## src/rtl/shift_register_sequencer.sv

```systemverilog
// Sequencer for an external N-bit universal shift register: loads a word, shifts it out
// one bit per DIV-cycle period while shifting sin in, then presents the received word.
module shift_register_sequencer #(
    parameter int N   = 8,
    parameter int DIV = 4
) (
    input  logic         clk,
    input  logic         reset,
    input  logic         start_valid,
    output logic         start_ready,
    input  logic [N-1:0] tx_data,
    input  logic         msb_first,
    input  logic         abort,
    input  logic         sin,
    output logic         sout,
    output logic         busy,
    output logic         rx_valid,
    output logic [N-1:0] rx_data,
    output logic [1:0]   sr_ctrl,
    output logic [N-1:0] sr_d,
    input  logic [N-1:0] sr_q,
    output logic [1:0]   state_dbg
);

    localparam int PW = (DIV > 1) ? $clog2(DIV) : 1;
    localparam int BW = $clog2(N);
    localparam logic [PW-1:0] PRESC_LAST = PW'(DIV - 1);
    localparam logic [BW-1:0] BIT_LAST   = BW'(N - 1);

    typedef enum logic [1:0] {
        IDLE  = 2'd0,
        LOAD  = 2'd1,
        SHIFT = 2'd2,
        DONE  = 2'd3
    } state_t;

    state_t        state_q, state_d;
    logic [PW-1:0] presc_q, presc_d;
    logic [BW-1:0] bit_q, bit_d;
    logic          dir_q, dir_d;
    logic [N-1:0]  data_q, data_d;
    logic          rx_valid_q, rx_valid_d;
    logic [N-1:0]  rx_data_q, rx_data_d;
    logic [N-1:0]  shifted;

    // Handshake: a request is taken on any edge where start_valid && start_ready.
    always_comb begin
        state_d    = state_q;
        presc_d    = presc_q;
        bit_d      = bit_q;
        dir_d      = dir_q;
        data_d     = data_q;
        rx_valid_d = 1'b0;
        rx_data_d  = rx_data_q;
        sr_ctrl    = 2'b00;
        sr_d       = '0;
        sout       = 1'b0;
        // Register contents after the current shift; captured on the final shift so
        // rx_data is already valid while rx_valid is high.
        shifted    = dir_q ? {sr_q[N-2:0], sin} : {sin, sr_q[N-1:1]};

        case (state_q)
            IDLE: begin
                if (start_valid) begin
                    data_d  = tx_data;
                    dir_d   = msb_first;
                    presc_d = '0;
                    bit_d   = '0;
                    state_d = LOAD;
                end
            end
            LOAD: begin
                if (abort) begin
                    state_d = IDLE;
                end else begin
                    sr_ctrl = 2'b11;
                    sr_d    = data_q;
                    state_d = SHIFT;
                end
            end
            SHIFT: begin
                sout = dir_q ? sr_q[N-1] : sr_q[0];
                if (abort) begin
                    presc_d = '0;
                    bit_d   = '0;
                    state_d = IDLE;
                end else if (presc_q == PRESC_LAST) begin
                    sr_ctrl = dir_q ? 2'b01 : 2'b10;
                    sr_d    = {{(N-1){1'b0}}, sin};
                    presc_d = '0;
                    if (bit_q == BIT_LAST) begin
                        bit_d      = '0;
                        rx_valid_d = 1'b1;
                        rx_data_d  = shifted;
                        state_d    = DONE;
                    end else begin
                        bit_d = bit_q + BW'(1);
                    end
                end else begin
                    presc_d = presc_q + PW'(1);
                end
            end
            DONE: begin
                state_d = IDLE;
            end
            default: begin
                state_d = IDLE;
            end
        endcase
    end

    always_ff @(posedge clk or posedge reset) begin
        if (reset) begin
            state_q    <= IDLE;
            presc_q    <= '0;
            bit_q      <= '0;
            dir_q      <= 1'b0;
            data_q     <= '0;
            rx_valid_q <= 1'b0;
            rx_data_q  <= '0;
        end else begin
            state_q    <= state_d;
            presc_q    <= presc_d;
            bit_q      <= bit_d;
            dir_q      <= dir_d;
            data_q     <= data_d;
            rx_valid_q <= rx_valid_d;
            rx_data_q  <= rx_data_d;
        end
    end

    assign start_ready = (state_q == IDLE);
    assign busy        = (state_q != IDLE);
    assign rx_valid    = rx_valid_q;
    assign rx_data     = rx_data_q;
    assign state_dbg   = state_q;

endmodule

```

## config.mk

```make
export PLATFORM = ihp-sg13g2
export DESIGN_NAME = shift_register_sequencer
export DESIGN_NICKNAME = d
export VERILOG_FILES = /design/src/rtl/shift_register_sequencer.sv
export SDC_FILE = /design/constraint.sdc
export NUM_CORES = 1
export LEC_CHECK = 0
export ABC_AREA = 0
export BUFFER_PORTS_ARGS = -buffer_cell sg13g2_buf_2
export CAP_MARGIN = 20
export CORE_MARGIN = 25
export CORE_UTILIZATION = 46
export CTS_CLUSTER_DIAMETER = 120
export DETAILED_ROUTE_END_ITERATION = 8
export PLACE_DENSITY = 0.73
export SYNTH_ARGS = -nofsm -noshare
export SYNTH_HDL_FRONTEND = slang
export SYNTH_SLANG_ARGS = --single-unit
export TNS_END_PERCENT = 10
```

## constraint.sdc

```tcl
create_clock -name clk -period 1.3 [get_ports clk]
set_input_delay 0.13 -clock clk [delete_from_list [all_inputs] [get_ports clk]]
set_output_delay 0.13 -clock clk [all_outputs]
set_load 0.01 [all_outputs]
```

# Word level (Yosys, flattened, before mapping)

Cells that the tools add are included.

$add $sub $neg: 2
Equality and inequality tests: 8
Mux-type cells: 31
Bitwise operators: 1
Reduce and logical (&&, ||, !) cells: 8

Operator list:

| operator                                                               | count |
|---|---|
| 2-bit 2-to-1 mux                                                       | 12 |
| 8-bit 2-to-1 mux                                                       | 2 |
| 8-bit one-hot mux with 2 select lines                                  | 1 |
| 3-bit 2-to-1 mux                                                       | 4 |
| 1-bit 2-to-1 mux                                                       | 8 |
| 2-bit one-hot mux with 2 select lines                                  | 2 |
| 2-bit one-hot mux with 4 select lines                                  | 1 |
| 2-bit equality test (second input constant)                            | 3 |
| 3-bit inequality test (second input constant)                          | 2 |
| 3-bit one-hot mux with 2 select lines                                  | 1 |
| 3-bit AND reduction                                                    | 2 |
| 2-bit AND reduction                                                    | 2 |
| 4-bit AND reduction                                                    | 1 |
| 2-bit nonzero test                                                     | 2 |
| 3-bit by 1-bit adder with 3-bit output (second input constant)         | 1 |
| 3-bit equality test (second input constant)                            | 1 |
| 2-bit by 1-bit adder with 2-bit output (second input constant)         | 1 |
| 2-bit by 1-bit equality test with 1-bit output (second input constant) | 1 |
| 2-bit zero test                                                        | 1 |
| 2-bit inequality test (second input constant)                          | 1 |
| 1-bit NOT                                                              | 1 |

Register bits: 25
Logic and storage cells: 57

# Depth between registers and ports, before layout

Gate-level depths: netlist of the first run.

Word-level depth: 5
Gate-level depth with buffers: 5

# Least setup slack after synthesis of the first run

OpenSTA, ideal clock, no wires.

Path kind: reg-to-reg
From: register state_q[0], in the netlist state_dbg[0]
To: register rx_data_q[0], in the netlist rx_data[0]
Arrival: 0.793 ns
Required time: 1.178 ns
Slack: 0.385 ns
Cell stages (with the launch flop): 5
Buffers on the path: 1
Period minus slack after synthesis: 0.915 ns
Cells stage by stage: dfrbpq_1 > nand2b_2 > nor4_2 > buf_8 > mux2_1

Longest elaborated chain between the ends: 2

RTL lines:

| what                          | RTL line | source |
|---|---|---|
| start: declaration            | 37       | `state_t state_q, state_d;` |
| start signal: assignment      | 122      | `state_q <= state_d;` |
| 2-bit equality test           | 62       | `case (state_q)` |
| 4-bit AND reduction (no line) | --       |  |
| end signal: assignment        | 128      | `rx_data_q <= rx_data_d;` |
| end: declaration              | 43       | `logic [N-1:0] rx_data_q, rx_data_d;` |

No other way between the ends.
A chain may end at the register's enable or synchronous reset.

# Final worst setup path of the first run

From: register state_q[1], in the netlist state_dbg[1]
To: output sr_ctrl[0]

Longest elaborated chain between the ends: 2
Elaborated cells on any way between the ends: 3

RTL lines:

| what                                                                                  | RTL line | source |
|---|---|---|
| 2-bit equality test or 2-bit by 1-bit equality test with 1-bit output (tied branches) | 62       |  |
| 2-bit one-hot mux with 2 select lines (*)                                             | 62       |  |
| end: declaration                                                                      | 19       | `output logic [1:0] sr_ctrl,` |

Every way passes the cells marked *; elsewhere a longest branch is shown, timed or not.

==> summary.md, run 1 <==
| Metric | Value |
|---|---|
| Starting density of the core | 49.2% |
| Ys Warns | 1 |
| RSZ-0062 raised after global routing | false |
| Top post-synthesis cells by area | dfrbpq_1 51%, mux2_1 19%, o21ai_1 3.0% |
| Setup_tns | 0 ns |
| IO Port Bufs | 45 |
| First-pass GRT wire length | slightly above 7000 um |
| DIE WIDTH | 122 um |
| Synthesized-area fraction occupied by and/or/nand/nor cells | 16.9% |
| Mux contribution to synthesized area | 19.8% |
| Area Growth Syn to Fin | 19.0% |
| # diodes | 0 |
| Layout fillers | approximately 270 |
| CP startpoint | state_dbg[1]$_DFFE_PP0P_ |
| Initial antenna violation count | 0 |
| Power density of the placed cells | 613 mW/mm^2 |
| Path depth of the worst reg2reg path | 4 |
| WP data required | around 1.2 ns |
| Status | finished, final reports clean |
| Worst Setup EP | sr_ctrl[0] |
| Clock power share | 17.9% |
| Max-fanout violation count | 0 |
| Post-synthesis sequential area ratio | roughly 51% |
| Cell Area, Synth | between 0.002 and 0.0025 sq mm |
| WL/cell | 27.8 um |
| Clock latency on the worst-skew pair | 0.19 ns |
| Iteration-0 DRC Markers | between 50 and 60 |
| GR Layer Usage Metal2 | around 11% |
| Post-route DRC | 0 |
| CP endpoint kind | output pin |
| Clk sink count | 25 |
| Sequential share of power | between 60% and 70% |
| NetSw | 0.000319 W |
| Avg Inst Size Synth | 20.5 sq um |
| GRT busiest layer | Metal2 |
| Root Buffer | buf_4 |
| Global Route Metal3 Usage | 7.66% |
| Die Height | around 120 um |
| Net Count, Synth | 139 |
| Largest net degree at the start of global routing | 9 |
| Nets | about 200 |
| FF-to-FF End | rx_data[4]$_DFFE_PP0P_ |
| Comb pwr share | 15.1% |
| CTS Buf Count | 5 |
| Routed via count | 1004 |
| Final Non-Filler Cells | 176 |
| Crit start category | flop |
| Leakage power | 139 nW |
| Slew HR | about nine tenths |
| Die area | 0.0149 sq mm |
| Post-CTS sizing | 0 |
| Well Taps | 0 |
| Max Slew Vio Count | 0 |
| Placer congestion estimate | 0.509 |
| HPWL Detailed | 4070 um |
| Compound-gate portion of the synthesized area | roughly 5.7% |
| Worst-path maximum fanout | 5 |
| Clock-pin slew on the worst setup and hold paths | 0.05 ns |
| Dpl cells | 168 |
| WS Path Type | reg -> out |
| Mapped Cells | 117 |
| Core area | 0.00487 sq mm |
| CTS tree | done |
| Worst vdd ir | ~2.6 mV |
| Postcts setup bufs | 0 |
| Hold Vio Cnt, Final | 0 |
| Post-Route WL | 4900 um |
| DRT Pass-1 Iters | 4 |
| I/O pin cnt | 46 |
| Xor and xnor fraction of the mapped netlist area | 0% |
| Metal4 usage | 0% |
| Post-CTS Hold Fix Bufs | 0 |
| Total power | between 0.0015 and 0.002 W |
| Period utilization | approximately 86% |
| Sw frac | 18.3% |
| Hold Crit Class | in -> reg |
| Row Count | 18 |
| # setup viols final | 0 |
| Peak Freq | roughly 900 MHz |
| Clock Tree Buf Depth | 2 |
| Clock skew | about 0.0052 ns |
| Vias in the first global route | 1086 |
| Gr ovfl total | 0 |
| Netlist cell types | 25 |
| Pre-CTS WS | 0.326 ns |
| Share of post-route cells with drive strength above 1 | 31.8% |
| Internal power | about 0.0014 W |
| Worst Max-Slew Pin Slew | around 0.23 ns |
| Post-synth top area cell | dfrbpq_1 |
| Slack of the critical path | about 0.18 ns |
| FF+latch count, synth | 25 |
| Largest family of logic cells by synthesized area | multiplexers |
| Routed Antenna Nets | 0 |
| # H-tree levels | 2 |
| Period minus WS final | 1.12 ns |
| Placed inst area | 0.00276 sq mm |
| Via density per instance | 5.70 |
| Reg2reg start | state_dbg[0]$_DFFE_PP0P_ |
| FF-to-FF setup slack | 0.31 ns |
| Global Route Usage Sum | 4.57% |
| Worst EP arrival | 0.99 ns |
| Number of max-cap violations | 0 |
| Post-synth top area share | 51.1% |
| Fin area | around 0.0029 sq mm |
[cells by family after synthesis]
| group | after synthesis |
|---|---|
| AO/OA/AOI/OAI | 15 |
| flip-flops | 25 |
| AND/OR/NAND/NOR | 40 |
| multiplexers | 26 |
| buffers and inverters | 11 |
[cell usage after synthesis]
library cell and number:
nor2b_1 3, and2_1 7, a21oi_1 7, nand3b_1 1, o21ai_1 8, inv_1 5, nand2_2 1, buf_1 1
buf_4 2, or2_1 2, nand4_1 4, buf_8 2, or3_1 1, buf_16 1, nor2_1 2, dfrbpq_1 25
nand2b_1 4, or4_1 2, nand3_1 5, nor4_2 1, nand2b_2 2, mux2_1 25, nor2_2 1, nand2_1 4
mux2_2 1
[area by class of cell]
| class | count | area [sq um] | share of cell area (%) |
|---|---|---|---|
| multi-input combinational | 81 | 1010 | 35.6 |
| clock inverter | 3 | 16.3 | 0.573 |
| clock buffer | 5 | 72.6 | 2.55 |
| timing repair buffer | 57 | 495 | 17.4 |
| sequential | 25 | 1220 | 43.0 |
| inverter | 5 | 27.2 | 0.955 |
[through the flow]
stage | utilization [%] | hold slack [ns]
floorplan | - | 0.183
CTS | 58.6 | 0.101
finish | 58.6 | 0.108
global route | 58.6 | 0.111
detailed placement | 56.7 | 0.308
global placement | 56.7 | 0.308
[metal layers]
layer | part of all wire [%] | wire length (um)
Metal5 | 0 | 0
Metal3 | 47 | 2320
Metal4 | 1.2 | 57
Metal2 | 52 | 2530
[critical path: stages, from the launching register on]
cell and delay (ns):
dfrbpq_1 0.23, nor2b_1 0.17, nand4_1 0.14, a21oi_1 0.14, buf_2 0.12
[state kept, by name, indices dropped and copies added (netlist names)]
name       flops
bit_q          3
data_q         8
dir_q          1
presc_q        2
rx_data        8
rx_valid       1
state_dbg      2
[worst min path at each step]
stage,slack (ns),end,depth (start not counted),from
finish,0.11,state_dbg[1]$_DFFE_PP0P_,2,abort
global route,0.11,state_dbg[1]$_DFFE_PP0P_,2,abort
CTS,0.10,state_dbg[1]$_DFFE_PP0P_,2,abort
detailed placement,0.31,state_dbg[1]$_DFFE_PP0P_,2,abort
global placement,0.31,data_q[4]$_DFFE_PP0P_,1,data_q[4]$_DFFE_PP0P_
floorplan,0.18,state_dbg[1]$_DFFE_PP0P_,1,abort
[layout by cell type (no fill, tap or decap), drive strengths merged]
cell type,instances
buf,62
mux2,26
dfrbpq,25
o21ai,8
inv,8
a21oi,7
and2,7
nand2b,6
nand3,5
nand2,5
nand4,4
nor2b,3
nor2,3
or4,2
or2,2
nor4,1
nand3b,1
or3,1
[power by group through the flow]
stage	clock network, W	logic [W]	registers (W)
floorplan	0	0.000205	0.00117
global placement	0	0.000257	0.00118
detailed placement	0	0.000266	0.00118
CTS	0.000324	0.000266	0.00117
global route	0.000350	0.000290	0.00118
finish	0.000313	0.000265	0.00117
No activity file was read; power rests on OpenSTA's default activity.
==> run 2, diff against run 1 <==
--- a/config.mk
+++ b/config.mk
@@ -12,7 +12,7 @@
 export CORE_UTILIZATION = 46
 export CTS_CLUSTER_DIAMETER = 120
 export DETAILED_ROUTE_END_ITERATION = 8
-export PLACE_DENSITY = 0.73
+export PLACE_DENSITY = 0.76
 export SYNTH_ARGS = -nofsm -noshare
 export SYNTH_HDL_FRONTEND = slang
 export SYNTH_SLANG_ARGS = --single-unit
==> constraint.sdc (replaced) <==
create_clock -name clk -period 1 [get_ports clk]
set_input_delay 0.1 -clock clk [delete_from_list [all_inputs] [get_ports clk]]
set_output_delay 0.1 -clock clk [all_outputs]
set_load 0.01 [all_outputs]
==> summary.md, run 2 (same netlist as run 1, synthesis figures left out) <==
| Metric | Value |
|---|---|
| Die Height | 122 um (unchanged) |
| CP endpoint kind | output pin |
| WL/cell | 27.7 um (-0.54%) |
| Clock latency on the worst-skew pair | 0.19 ns (about the same) |
| # H-tree levels | 2 (unchanged) |
| Core area | 0.00487 sq mm (unchanged) |
| Clk sink count | 25 (unchanged) |
| DIE WIDTH | 122 um (unchanged) |
| Die area | 0.0149 sq mm (unchanged) |
| CP startpoint | state_dbg[0]$_DFFE_PP0P_ |
| Max-fanout violation count | 0 (unchanged) |
| First-pass GRT wire length | 7600 um (+5.4%) |
| Starting density of the core | 49.2% (unchanged) |
| Worst Max-Slew Pin Slew | 0.218 ns (-0.0122 ns) |
| Clock skew | 0.00105 ns (-0.00410 ns) |
| WS Path Type | reg -> out |
| Hold Vio Cnt, Final | 0 (unchanged) |
| Status | finished, final reports clean |
| Commonest non-fill, non-tap cell in the layout | buf_2 |
| Number of max-cap violations | 0 (unchanged) |
| Row Count | 18 (unchanged) |
| Vias in the first global route | 1111 (+2.3%) |
| Nets | 202 (+2.5%) |
| Slew HR | 91.3% (+0.49 points) |
| IO Port Bufs | 45 (unchanged) |
| Hold Crit Start | tx_data[1] |
| Placer congestion estimate | 0.523 (+2.8%) |
| # diodes | 0 (unchanged) |
| RSZ-0062 raised after global routing | true |
| HPWL Detailed | 4210 um (+3.5%) |
| Peak Freq | 1030 MHz |
| # setup viols final | 0 (unchanged) |
| WHS Path Cells | 2 (unchanged) |
| Clock Tree Buf Depth | 2 (unchanged) |
| Post-route DRC | 0 (unchanged) |
| Initial antenna violation count | 0 (unchanged) |
| Utilization after layout | 60.1% (+1.6 points) |
| Worst-path maximum fanout | 6 (+1) |
| Global Route Usage Sum | 4.88% (+0.31 points) |
| Root Buffer | buf_4 |
| Max Slew Vio Count | 0 (unchanged) |
| Setup_tns | 0 ns (unchanged) |
| Leakage power | 138 nW (-1.1%) |
| Worst EP arrival | 0.87 ns (-0.12 ns) |
| Reg2reg start | state_dbg[1]$_DFFE_PP0P_ |
| Period utilization | 97.2% |
| Path depth of the worst reg2reg path | 5 (+1) |
| Via density per instance | 5.86 (+2.7%) |
| Period minus WS final | 0.972 ns |
| Power density of the placed cells | 790 mW/mm^2 (+29%) |
| WP data required | 0.90 ns (-0.27 ns) |
| Area Growth Syn to Fin | 22.2% |
| Gr ovfl total | 0 (unchanged) |
| FF-to-FF End | rx_data[4]$_DFFE_PP0P_ |
| CTS Buf Count | 5 (unchanged) |
| Routed Antenna Nets | 0 (unchanged) |
| Post-Route WL | 5010 um (+2.3%) |
| DRT Pass-1 Iters | 4 (unchanged) |
| Crit start category | flop |
| Worst vdd ir | 5.13 mV (+97%) |
| Most frequent cells in the layout | 49 x buf_2, 25 x mux2_1, 22 x dfrbpq_1, 11 x buf_1 |
| I/O pin cnt | 46 (unchanged) |
| Post-CTS Hold Fix Bufs | 0 (unchanged) |
| WHS Endpoint | data_q[1]$_DFFE_PP0P_ |
| Well Taps | 0 (unchanged) |
| Iteration-0 DRC Markers | 126 (+130%) |
| Clock-pin slew on the worst setup and hold paths | 0.05 ns (about the same) |
| Routed via count | 1060 (+5.6%) |
| Hold Crit Class | in -> reg |
| Largest net degree at the start of global routing | 9 (unchanged) |
| Share of post-route cells with drive strength above 1 | 36.5% (+4.6 points) |
| CTS tree | done |
| FF-to-FF setup slack | 0.04 ns (-0.27 ns) |
-- run 2: cell type report --
cell class	instances	area, sq um
Fill cell	265	1940
Inverter	5	27.2
Timing Repair Buffer	62	562
Clock buffer	5	72.6
Sequential cell	25	1230
Multi-Input combinational cell	81	1020
Clock inverter	3	16.3
-- run 2: layer usage --
layer	global-route usage, %	routed length, um	up-vias
Metal1	-	-	556
Metal2	11.7	2490	482
Metal3	8.20	2390	22
Metal4	0	136	0
Metal5	0	0	-
-- run 2: power by group --
| part | switching, W | internal (W) | total, W |
|---|---|---|---|
| Clock | 0.000221 | 0.000194 | 0.000415 |
| Sequential | 0.0000495 | 0.00148 | 0.00153 |
| Combinational | 0.000157 | 0.000212 | 0.000370 |
| Total | 0.000428 | 0.00188 | 0.00231 |
-- run 2: how the worst max path moves through the flow --
stage,end,slack [ns],depth (start not counted)
CTS,sr_d[0],0.005,4
detailed placement,rx_data[4]$_DFFE_PP0P_,0.01,4
global route,sr_d[7],-0.05,4
global placement,rx_data[0]$_DFFE_PP0P_,0.06,4
finish,sr_d[0],0.03,4
floorplan,rx_data[0]$_DFFE_PP0P_,0.09,4
-- run 2: worst max-delay path: stages (launching register included) --
cell and delay, ns:
dfrbpq_2 0.22, buf_1 0.14, nand3b_1 0.12, a21oi_1 0.10, buf_2 0.10
-- run 2: what timing repair did --
item	CTS	global route
resized for setup	4	6
pin swaps	1	7
gates cloned	0	0
endpoints found under the setup margin	11	22
setup buffers	1	1
-- run 2: per-stage QoR --
step / instance area [sq um] / cells / total power (W) / worst slack (ns) / hold WS, ns
floorplan: 2400 / 117 / 0.00179 / 0.0852 / 0.153
finish: 2930 / 181 / 0.00231 / 0.0279 / 0.0931
global placement: 2790 / 171 / 0.00188 / 0.0609 / 0.292
detailed placement: 2790 / 171 / 0.00190 / 0.00991 / 0.296
CTS: 2900 / 180 / 0.00232 / 0.00464 / 0.0851
global route: 2930 / 181 / 0.00241 / -0.0477 / 0.0760
